**src/rtl/k423_bus_arb.sv**
```systemverilog
// rtl/k423_bus_arb.sv - IF/LSU arbiter for a single-port memory bus, one transaction in flight
// Owner-tagged response routing, anti-starvation for IF, and fetch-response drop on flush.
module k423_bus_arb #(
   parameter int ADDR_W     = 32,
   parameter int DATA_W     = 32,
   parameter int STARVE_MAX = 4
) (
   input  logic                clk_i,
   input  logic                rst_i,
   input  logic                flush_i,
   input  logic                if_req_vld_i,
   input  logic [ADDR_W-1:0]   if_req_addr_i,
   output logic                if_req_rdy_o,
   output logic                if_rsp_vld_o,
   output logic [DATA_W-1:0]   if_rsp_data_o,
   output logic                if_rsp_err_o,
   input  logic                lsu_req_vld_i,
   input  logic [ADDR_W-1:0]   lsu_req_addr_i,
   input  logic                lsu_req_we_i,
   input  logic [DATA_W-1:0]   lsu_req_wdata_i,
   input  logic [DATA_W/8-1:0] lsu_req_be_i,
   output logic                lsu_req_rdy_o,
   output logic                lsu_rsp_vld_o,
   output logic [DATA_W-1:0]   lsu_rsp_data_o,
   output logic                lsu_rsp_err_o,
   output logic                bus_req_vld_o,
   input  logic                bus_req_rdy_i,
   output logic [ADDR_W-1:0]   bus_req_addr_o,
   output logic                bus_req_we_o,
   output logic [DATA_W-1:0]   bus_req_wdata_o,
   output logic [DATA_W/8-1:0] bus_req_be_o,
   input  logic                bus_rsp_vld_i,
   input  logic [DATA_W-1:0]   bus_rsp_data_i,
   input  logic                bus_rsp_err_i
);

   localparam int BE_W  = DATA_W / 8;
   localparam int CNT_W = $clog2(STARVE_MAX + 1);

   typedef enum logic [1:0] {ST_IDLE, ST_REQ, ST_WAIT} state_e;

   state_e              state_q, state_d;
   logic                owner_if_q, owner_if_d;
   logic                drop_q, drop_d;
   logic [CNT_W-1:0]    starve_cnt_q, starve_cnt_d;
   logic [ADDR_W-1:0]   addr_q, addr_d;
   logic                we_q, we_d;
   logic [DATA_W-1:0]   wdata_q, wdata_d;
   logic [BE_W-1:0]     be_q, be_d;

   logic if_elig;
   logic lsu_elig;
   logic starve_full;
   logic grant_if;

   assign if_elig     = if_req_vld_i & ~flush_i;
   assign lsu_elig    = lsu_req_vld_i;
   assign starve_full = (starve_cnt_q == CNT_W'(STARVE_MAX));
   assign grant_if    = if_elig & (~lsu_elig | starve_full);

   always_comb begin
      state_d       = state_q;
      owner_if_d    = owner_if_q;
      drop_d        = drop_q;
      starve_cnt_d  = starve_cnt_q;
      addr_d        = addr_q;
      we_d          = we_q;
      wdata_d       = wdata_q;
      be_d          = be_q;
      if_req_rdy_o  = 1'b0;
      lsu_req_rdy_o = 1'b0;
      bus_req_vld_o = 1'b0;
      if_rsp_vld_o  = 1'b0;
      lsu_rsp_vld_o = 1'b0;

      case (state_q)
         ST_IDLE: begin
            drop_d = 1'b0;
            if (grant_if) begin
               if_req_rdy_o = 1'b1;
               owner_if_d   = 1'b1;
               addr_d       = if_req_addr_i;
               we_d         = 1'b0;
               wdata_d      = '0;
               be_d         = '1;
               starve_cnt_d = '0;
               state_d      = ST_REQ;
            end else if (lsu_elig) begin
               lsu_req_rdy_o = 1'b1;
               owner_if_d    = 1'b0;
               addr_d        = lsu_req_addr_i;
               we_d          = lsu_req_we_i;
               wdata_d       = lsu_req_wdata_i;
               be_d          = lsu_req_be_i;
               if (if_elig && !starve_full) begin
                  starve_cnt_d = starve_cnt_q + CNT_W'(1);
               end
               state_d = ST_REQ;
            end
         end
         ST_REQ: begin
            bus_req_vld_o = 1'b1;
            if (flush_i && owner_if_q) drop_d = 1'b1;
            if (bus_req_rdy_i) state_d = ST_WAIT;
         end
         ST_WAIT: begin
            if (flush_i && owner_if_q) drop_d = 1'b1;
            if (bus_rsp_vld_i) begin
               state_d = ST_IDLE;
               drop_d  = 1'b0;
               if (owner_if_q) begin
                  if_rsp_vld_o = ~drop_q;
               end else begin
                  lsu_rsp_vld_o = 1'b1;
               end
            end
         end
         default: state_d = ST_IDLE;
      endcase

      // Handshakes are held low for the whole reset cycle, whatever the state.
      if (rst_i) begin
         if_req_rdy_o  = 1'b0;
         lsu_req_rdy_o = 1'b0;
         bus_req_vld_o = 1'b0;
         if_rsp_vld_o  = 1'b0;
         lsu_rsp_vld_o = 1'b0;
      end
   end

   assign if_rsp_data_o   = if_rsp_vld_o  ? bus_rsp_data_i : '0;
   assign if_rsp_err_o    = if_rsp_vld_o  & bus_rsp_err_i;
   assign lsu_rsp_data_o  = lsu_rsp_vld_o ? bus_rsp_data_i : '0;
   assign lsu_rsp_err_o   = lsu_rsp_vld_o & bus_rsp_err_i;
   assign bus_req_addr_o  = addr_q;
   assign bus_req_we_o    = we_q;
   assign bus_req_wdata_o = wdata_q;
   assign bus_req_be_o    = be_q;

   always_ff @(posedge clk_i) begin
      if (rst_i) begin
         state_q      <= ST_IDLE;
         owner_if_q   <= 1'b0;
         drop_q       <= 1'b0;
         starve_cnt_q <= '0;
         addr_q       <= '0;
         we_q         <= 1'b0;
         wdata_q      <= '0;
         be_q         <= '0;
      end else begin
         state_q      <= state_d;
         owner_if_q   <= owner_if_d;
         drop_q       <= drop_d;
         starve_cnt_q <= starve_cnt_d;
         addr_q       <= addr_d;
         we_q         <= we_d;
         wdata_q      <= wdata_d;
         be_q         <= be_d;
      end
   end

endmodule

```
**config.mk**
```make
export PLATFORM = asap7
export DESIGN_NAME = k423_bus_arb
export DESIGN_NICKNAME = d
export VERILOG_FILES = /design/src/rtl/k423_bus_arb.sv
export SDC_FILE = /design/constraint.sdc
export NUM_CORES = 1
export LEC_CHECK = 0
export ABC_CLOCK_PERIOD_IN_PS = 300
export BUFFER_PORTS_ARGS = -buffer_cell BUFx2_ASAP7_75t_R
export CAP_MARGIN = 10
export CORE_MARGIN = 1.5
export CORE_UTILIZATION = 42
export CORNER = BC
export DETAILED_ROUTE_END_ITERATION = 16
export PLACE_DENSITY = 0.77
export SLEW_MARGIN = 20
export SYNTH_ARGS = -nofsm -noshare
export SYNTH_HDL_FRONTEND = slang
export SYNTH_SLANG_ARGS = --single-unit
```
**constraint.sdc**
```tcl
# times in ps, capacitances in fF
create_clock -name clk_i -period 300 [get_ports clk_i]
set_input_delay 90 -clock clk_i [delete_from_list [all_inputs] [get_ports clk_i]]
set_output_delay 90 -clock clk_i [all_outputs]
set_load 0.5 [all_outputs]
```
==> summary.md, run 1 <==
| Metric | Value |
|---|---|
| Worst path depth | `6` |
| GRT Total Usage | `0.0905` |
| WL/cell | `~2 µm` |
| # diodes | `0` |
| R2R cell count | `6` |
| Final hold vios | `0` |
| Setup WS pre-CTS | `-2.93 ps` |
| Final Cycle Share | `1.03` |
| P&R area growth vs syn | `34.9%` |
| Hold_buf cts | `0` |
| Setup slack after layout | `-8.23 ps` |
| CP required | `~210 ps` |
| Clock root buffer master | `BUFx4` |
| Worst path max stage delay | `about 26 ps` |
| Power Total | `1.01 mW` |
| Status | `finished with violations` |
| Commonest non-fill, non-tap cells in the layout | `282 x BUFx2, 101 x OA21x2, 91 x AND2x2, 76 x INVx1, 76 x DFFHQNx1` |
| Congestion Overflow GR | `0` |
| Slew Viols, Final | `0` |
| Register area | `roughly 22 µm²` |
| CP delay by family, top | `buffers and inverters` |
| Via/cell ratio | `~6.3` |
| DRC | `0` |
| Placed cell areas | `roughly 82 µm²` |
| Crit-path cells | `BUFx2 -> INVx2 -> BUFx8 -> AND2x4 -> AND3x1 -> BUFx2` |
| Layout Nets | `roughly 940` |
| Worst-path clk slew | `18 ps` |
| Starting DRT DRC Count | `about 130` |
| Die area | `231 µm²` |
| Num ports | `281` |
| Worst vdd rail ir drop | `3.49 mV` |
| Share of cells above drive strength 1 | `0.659` |
| Post-Route WL | `roughly 1800 µm` |
| Hold path depth | `2` |
| Mean post-synth cell area | `~0.12 µm²` |
| Static Leak | `between 50 and 60 nW` |
| CTS Buf Count | `9` |
| Die height | `about 15 µm` |
| #FFs+latches synth | `76` |
| # clock sinks | `between 70 and 80` |
| Max-slew headroom | `0.489` |
| Vias post-DR | `between 5000 and 6000` |
| FP Rows | `44` |
| Crit path top cell by count | `BUFx2` |
| Placer Congestion | `between 0.6 and 0.7` |
| Syn. warnings | `1` |
| Vias in the first global route | `about 5400` |
| Pwr dens | `11900 mW/mm²` |
| Count of cell types in the netlist | `27` |
| Pin count of the biggest net entering global routing | `~80` |
| Slowest CP cell | `AND2x4` |
| Die width | `between 15 and 20 µm` |
| Crit start category | `primary input` |
| Critical path type | `in2out` |
| Mapped cell area | `around 63 µm²` |
| Setup TNS Final | `-8.23 ps` |
| Max-Cap Viols | `0` |
| Sequential share of the synthesized area | `0.354` |
| Multi-input gate area | `about 33 µm²` |
| Crit path DAT | `around 220 ps` |
| CTS tree | `done` |
| Min-delay worst type | `reg2reg` |
| Clock Path Buffers | `2` |
| Post-detail-place hpwl | `about 1400 µm` |
| Initial Utilization | `0.433` |
| Final worst path period need | `308 ps` |
| Clock latency on the worst-skew pair | `between 40 and 50 ps` |
| DRT Pass-1 Iters | `3` |
| Clock Skew | `3.00 ps` |
| Final core occ | `0.585` |
| Endpoints failing setup | `1` |
| Worst Path Max Fanout | `a little under 80` |
| Fmax | `3.24 GHz` |
| # fillers | `about 770` |
| First-pass GRT wire length | `2690 µm` |
| Post-Syn Nets | `just under 700` |
| ANT nets after route | `0` |
| Worst setup EP type | `output port` |
| Most common cell after layout, fill and taps aside | `BUFx2` |
| RSZ-0062 raised after global routing | `yes` |
| Final instance area | `84.4 µm²` |
| Core Area | `around 140 µm²` |
| Post-Synthesis Cells | `539` |
| H-tree levels | `3` |
| IO Port Bufs | `280` |
| Actual slew at the worst max-slew pin | `163 ps` |
| Worst path bufs/invs | `4` |
| Failing checks | `negative setup slack` |
[worst paths after layout]
check / from / to / slack, ps
worst min-delay path: bus_req_be_o[2] / bus_req_be_o[2] / 52
worst min register to register: bus_req_be_o[2] / bus_req_be_o[2] / 52
worst max register to register: starve_cnt_q[1] / bus_req_addr_o[28] / 54
worst max-delay path: rst_i / lsu_req_rdy_o / -8
[sequential cells by signal, summed over array words and instances (netlist names)]
register and cells:
starve_cnt_q 3, bus_req_we_o 1, drop_q 1, bus_req_addr_o 32, bus_req_wdata_o 32, state_q 2
bus_req_be_o 4, owner_if_q 1
[per-layer routing]
| metal | routed length, µm | part of all wire | GRT usage | vias up |
|---|---|---|---|---|
| M6 | 0 | 0 | 0 | 0 |
| M1 | - | - | - | 2255 |
| M3 | 733 | 0.41 | 0.160 | 455 |
| M4 | 250 | 0.14 | 0.0505 | 156 |
| M5 | 157 | 0.088 | 0.0512 | 0 |
| M2 | 649 | 0.36 | 0.186 | 2742 |
| M7 | 0 | 0 | 0 | - |
[area by class of cell]
cell class                      count  area share
Clock inverter                      4     0.00484
Clock buffer                       12      0.0140
Sequential cell                    76       0.263
Tap cell                           88      0.0304
Multi-Input combinational cell    340       0.391
Timing Repair Buffer              289       0.255
Inverter                           80      0.0423
[cell families (layout without fill, tap and decap cells)]
logic type	count (synthesis)	count (layout)	share of synthesized area
simple gates	190	191	0.280
xor+xnor	1	1	0.00256
flops	76	76	0.354
compound gates	148	148	0.240
buf+inv	124	385	0.124
[power by group]
part / internal [mW] / switching (mW) / total (mW)
Sequential: 0.433 / 0.0120 / 0.445
Combinational: 0.183 / 0.132 / 0.315
Clock: 0.0988 / 0.146 / 0.245
Total: 0.716 / 0.290 / 1.01
[cell usage after synthesis]
cell type / n / area share
AND3x1: 71 / 0.099
XOR2x2: 1 / 0.0026
NAND2x1: 4 / 0.0056
AO32x1: 2 / 0.0037
OA21x2: 101 / 0.16
AND4x1: 2 / 0.0033
INVx2: 3 / 0.0028
BUFx3: 12 / 0.017
NOR2x2: 1 / 0.0023
OR3x1: 5 / 0.0070
INVx1: 76 / 0.053
OA31x2: 1 / 0.0035
INVx3: 1 / 0.0012
AOI21x1: 1 / 0.0019
NOR2x1: 2 / 0.0028
DFFHQNx1: 76 / 0.35
AND3x4: 1 / 0.0033
BUFx2: 27 / 0.031
AND2x2: 93 / 0.13
AO21x1: 33 / 0.046
BUFx12f: 4 / 0.017
OR2x6: 1 / 0.0028
BUFx4f: 1 / 0.0019
OAI21x1: 1 / 0.0019
OA211x2: 8 / 0.015
AND2x4: 10 / 0.023
AOI211x1: 1 / 0.0028
[worst reg2reg max path, stage by stage, from the launching register on]
cell and delay (ps):
DFFHQNx1 54, INVx2 13, OA31x2 26, OR2x6 18
BUFx3 47, AND2x2 65, OA21x2 16
[metrics by stage]
step	std cells	hold WS, ps
global placement	871	51.5
detailed placement	871	51.4
CTS	889	51.9
finish	889	51.8
floorplan	539	50.6
global route	889	52.7
[timing repair]
item                       4_1_cts  5_1_grt
setup buffers                    1        0
setup endpoints to repair       68       61
cloned                           1        0
resized for setup                5        4
pin swaps                        1        1
Note: power is estimated with default switching activity, not from simulation.
==> run 2, diff against run 1 <==
ABC_AREA = 1   (was default)
PLACE_DENSITY = 0.76   (was 0.77)
==> run 2 against run 1 <==
Compared with the run above: the run now ends clean; worst setup slack gained 14 ps; clock power rose by 30%; final cell count is 1.9% higher; first-iteration DRC count shrank 65%; combinational power rose by 3%; hold slack got worse by 6.4 ps; wire length is 2.1% higher; global-route usage is essentially flat; largest power group unchanged; critical path depth up 1; area after synthesis rose by 5.0%; critical endpoint is now lsu_rsp_data_o[14].
==> summary.md, run 2 <==
| Metric | Value |
|---|---|
| R2R cell count | `6` |
| Hold_buf cts | `0` |
| Die width | `15.5 µm` |
| CP required | `roughly 210 ps` |
| Placer Congestion | `~0.65` |
| Clock root buffer master | `BUFx4` |
| Placed cell areas | `87.0 µm²` |
| Congestion Overflow GR | `0` |
| H-tree levels | `3` |
| Setup TNS Final | `0 ps` |
| Starting DRT DRC Count | `45` |
| Final hold vios | `0` |
| Worst vdd rail ir drop | `3.34 mV` |
| Final instance area | `89.3 µm²` |
| Max-slew headroom | `0.412` |
| Clock Path Buffers | `2` |
| RSZ-0062 raised after global routing | `no` |
| Worst setup EP type | `output port` |
| Async S/R FF share, synth | `0` |
| Critical Path Source | `bus_rsp_vld_i` |
| DRT Pass-1 Iters | `2` |
| Post-Syn Nets | `slightly below 700` |
| Status | `complete, no violations` |
| Critical R2R Launch | `starve_cnt_q[0]` |
| WL/cell | `about 2 µm` |
| Setup slack after layout | `5.37 ps` |
| Worst-path clk slew | `about 19 ps` |
| Min-delay worst type | `reg2reg` |
| Worst Setup EP | `lsu_rsp_data_o[14]` |
| Worst path max stage delay | `~30 ps` |
| Area leader, netlist | `DFFHQNx1` |
| Critical path type | `in2out` |
| Top routing layer used | `M5` |
| Count of cell types in the netlist | `24` |
| Crit start category | `primary input` |
| Mean post-synth cell area | `approximately 0.12 µm²` |
| Core Area | `around 150 µm²` |
| FP Rows | `between 40 and 50` |
| Crit-path cells | `BUFx2 -> INVx2 -> OR4x1 -> NOR2x1 -> BUFx6f -> AND2x2 -> BUFx2` |
| Critical R2R Capture | `bus_req_wdata_o[11]` |
| Share of cells above drive strength 1 | `0.475` |
| Die height | `about 16 µm` |
| Max-Cap Viols | `0` |
| First-pass GRT wire length | `between 2000 and 3000 µm` |
| Pwr dens | `about 12000 mW/mm²` |
| Top FF cell, synth | `DFFHQNx1` |
| Commonest non-fill, non-tap cells in the layout | `281 x BUFx2, 105 x AOI21x1, 82 x INVx1, 75 x DFFHQNx1, 72 x NAND2x1` |
| Pin count of the biggest net entering global routing | `67` |
| Die area | `roughly 240 µm²` |
| Mapped cell area | `~66 µm²` |
| # diodes | `0` |
| Initial Utilization | `0.433` |
| P&R area growth vs syn | `36.0%` |
| ANT nets after route | `0` |
| Final worst path period need | `295 ps` |
| GRT Total Usage | `0.0907` |
| M4 wire len | `around 260 µm` |
| Clock Skew | `roughly 2.5 ps` |
| Clock latency on the worst-skew pair | `between 40 and 50 ps` |
| # clock sinks | `76` |
| Worst Path Max Fanout | `19` |
| Most frequent cell after synthesis | `AOI21x1` |
| CTS tree | `done` |
| Setup WS pre-CTS | `roughly 5.7 ps` |
| Fmax | `~3.4 GHz` |
| Vias in the first global route | `between 5000 and 6000` |
| # fillers | `805` |
| #FFs+latches synth | `76` |
| Wire length on M2 | `between 600 and 700 µm` |
| Commonest cells in the netlist | `105 x AOI21x1, 84 x INVx1, 76 x DFFHQNx1` |
| Yosys top cell area share | `0.337` |
| Post-Route WL | `1830 µm` |
| Endpoints failing setup | `0` |
| Post-Synthesis Cells | `543` |
| Slowest CP cell | `OR4x1` |
| R2R Setup Slk | `69 ps` |
| M3 routed WL | `758 µm` |
| Layout Nets | `952` |
| Most common cell after layout, fill and taps aside | `BUFx2` |
| Num ports | `around 280` |
| Syn. warnings | `1` |
| IO Port Bufs | `280` |
| Post-detail-place hpwl | `about 1500 µm` |
| Largest cells by area after synthesis | `DFFHQNx1 34%, AOI21x1 19%, NAND2x1 9.6%` |
| Sequential share of the synthesized area | `0.337` |
| Actual slew at the worst max-slew pin | `approximately 190 ps` |
| Static Leak | `53.6 nW` |
| DRC | `0` |
| Crit path DAT | `between 200 and 250 ps` |
| Crit path top cell by count | `BUFx2` |
| Vias post-DR | `~5500` |
| Via/cell ratio | `slightly above 6` |
| Final Cycle Share | `0.982` |
| Slew Viols, Final | `0` |
| CTS Buf Count | `9` |
[run 2: worst max-delay path, delay by kind of cell]
| family | cells | cell delay, ps |
|---|---|---|
| buffers and inverters | 4 | 49 |
| and+or+nand+nor | 3 | 62 |
[run 2: per-layer routing]
layer,vias up,GRT usage
M6,0,0
M1,2236,-
M4,139,0.0534
M3,399,0.162
M5,0,0.0537
M7,-,0
M2,2698,0.180
[run 2: per-stage QoR]
step / total power, mW / utilization / hold slack [ps] / cells
after global placement: 0.792 / 0.574 / 45.1 / 889
final: 1.10 / 0.589 / 45.4 / 906
after detailed placement: 0.797 / 0.574 / 45.1 / 889
after floorplan: 0.687 / - / 44.1 / 543
after global routing: 1.14 / 0.589 / 46.2 / 906
after CTS: 1.11 / 0.588 / 45.5 / 905
[run 2: logic make-up after synthesis]
group           share of synthesized area
buf+inv                             0.115
simple gates                        0.295
xor+xnor                          0.00488
flops                               0.337
compound gates                      0.248
[run 2: power breakdown]
part	switching, mW	internal (mW)	leakage (nW)
sequential	0.0199	0.437	12.3
clock	0.147	0.172	1.85
combinational	0.178	0.148	39.4
[run 2: timing repair]
item / in CTS / in global routing
hold endpoints to repair: 0 / 0
pin swaps: 0 / 0
gates resized for setup: 1 / 3
gates cloned: 0 / 0
setup buffers: 0 / 1
setup endpoints to repair: 17 / 66
[run 2: worst min-delay path by stage]
stage / from / endpoint / slack, ps / depth (start not counted)
global placement: bus_req_addr_o[16] / bus_req_addr_o[16] / 45 / 2
CTS: bus_req_addr_o[21] / bus_req_addr_o[21] / 46 / 2
global route: bus_req_addr_o[21] / bus_req_addr_o[21] / 46 / 2
finish: bus_req_addr_o[21] / bus_req_addr_o[21] / 45 / 2
detailed placement: bus_req_addr_o[21] / bus_req_addr_o[21] / 45 / 2
floorplan: bus_req_addr_o[0] / bus_req_addr_o[0] / 44 / 2
[run 2: area by class of cell]
cell class	instances	area (µm²)	share of cell area
Multi-Input combinational cell	342	36.1	0.404
Sequential cell	76	22.2	0.248
Clock inverter	3	0.277	0.00310
Inverter	86	3.83	0.0429
Timing Repair Buffer	296	22.5	0.251
Tap cell	90	2.62	0.0294
Clock buffer	13	1.90	0.0212
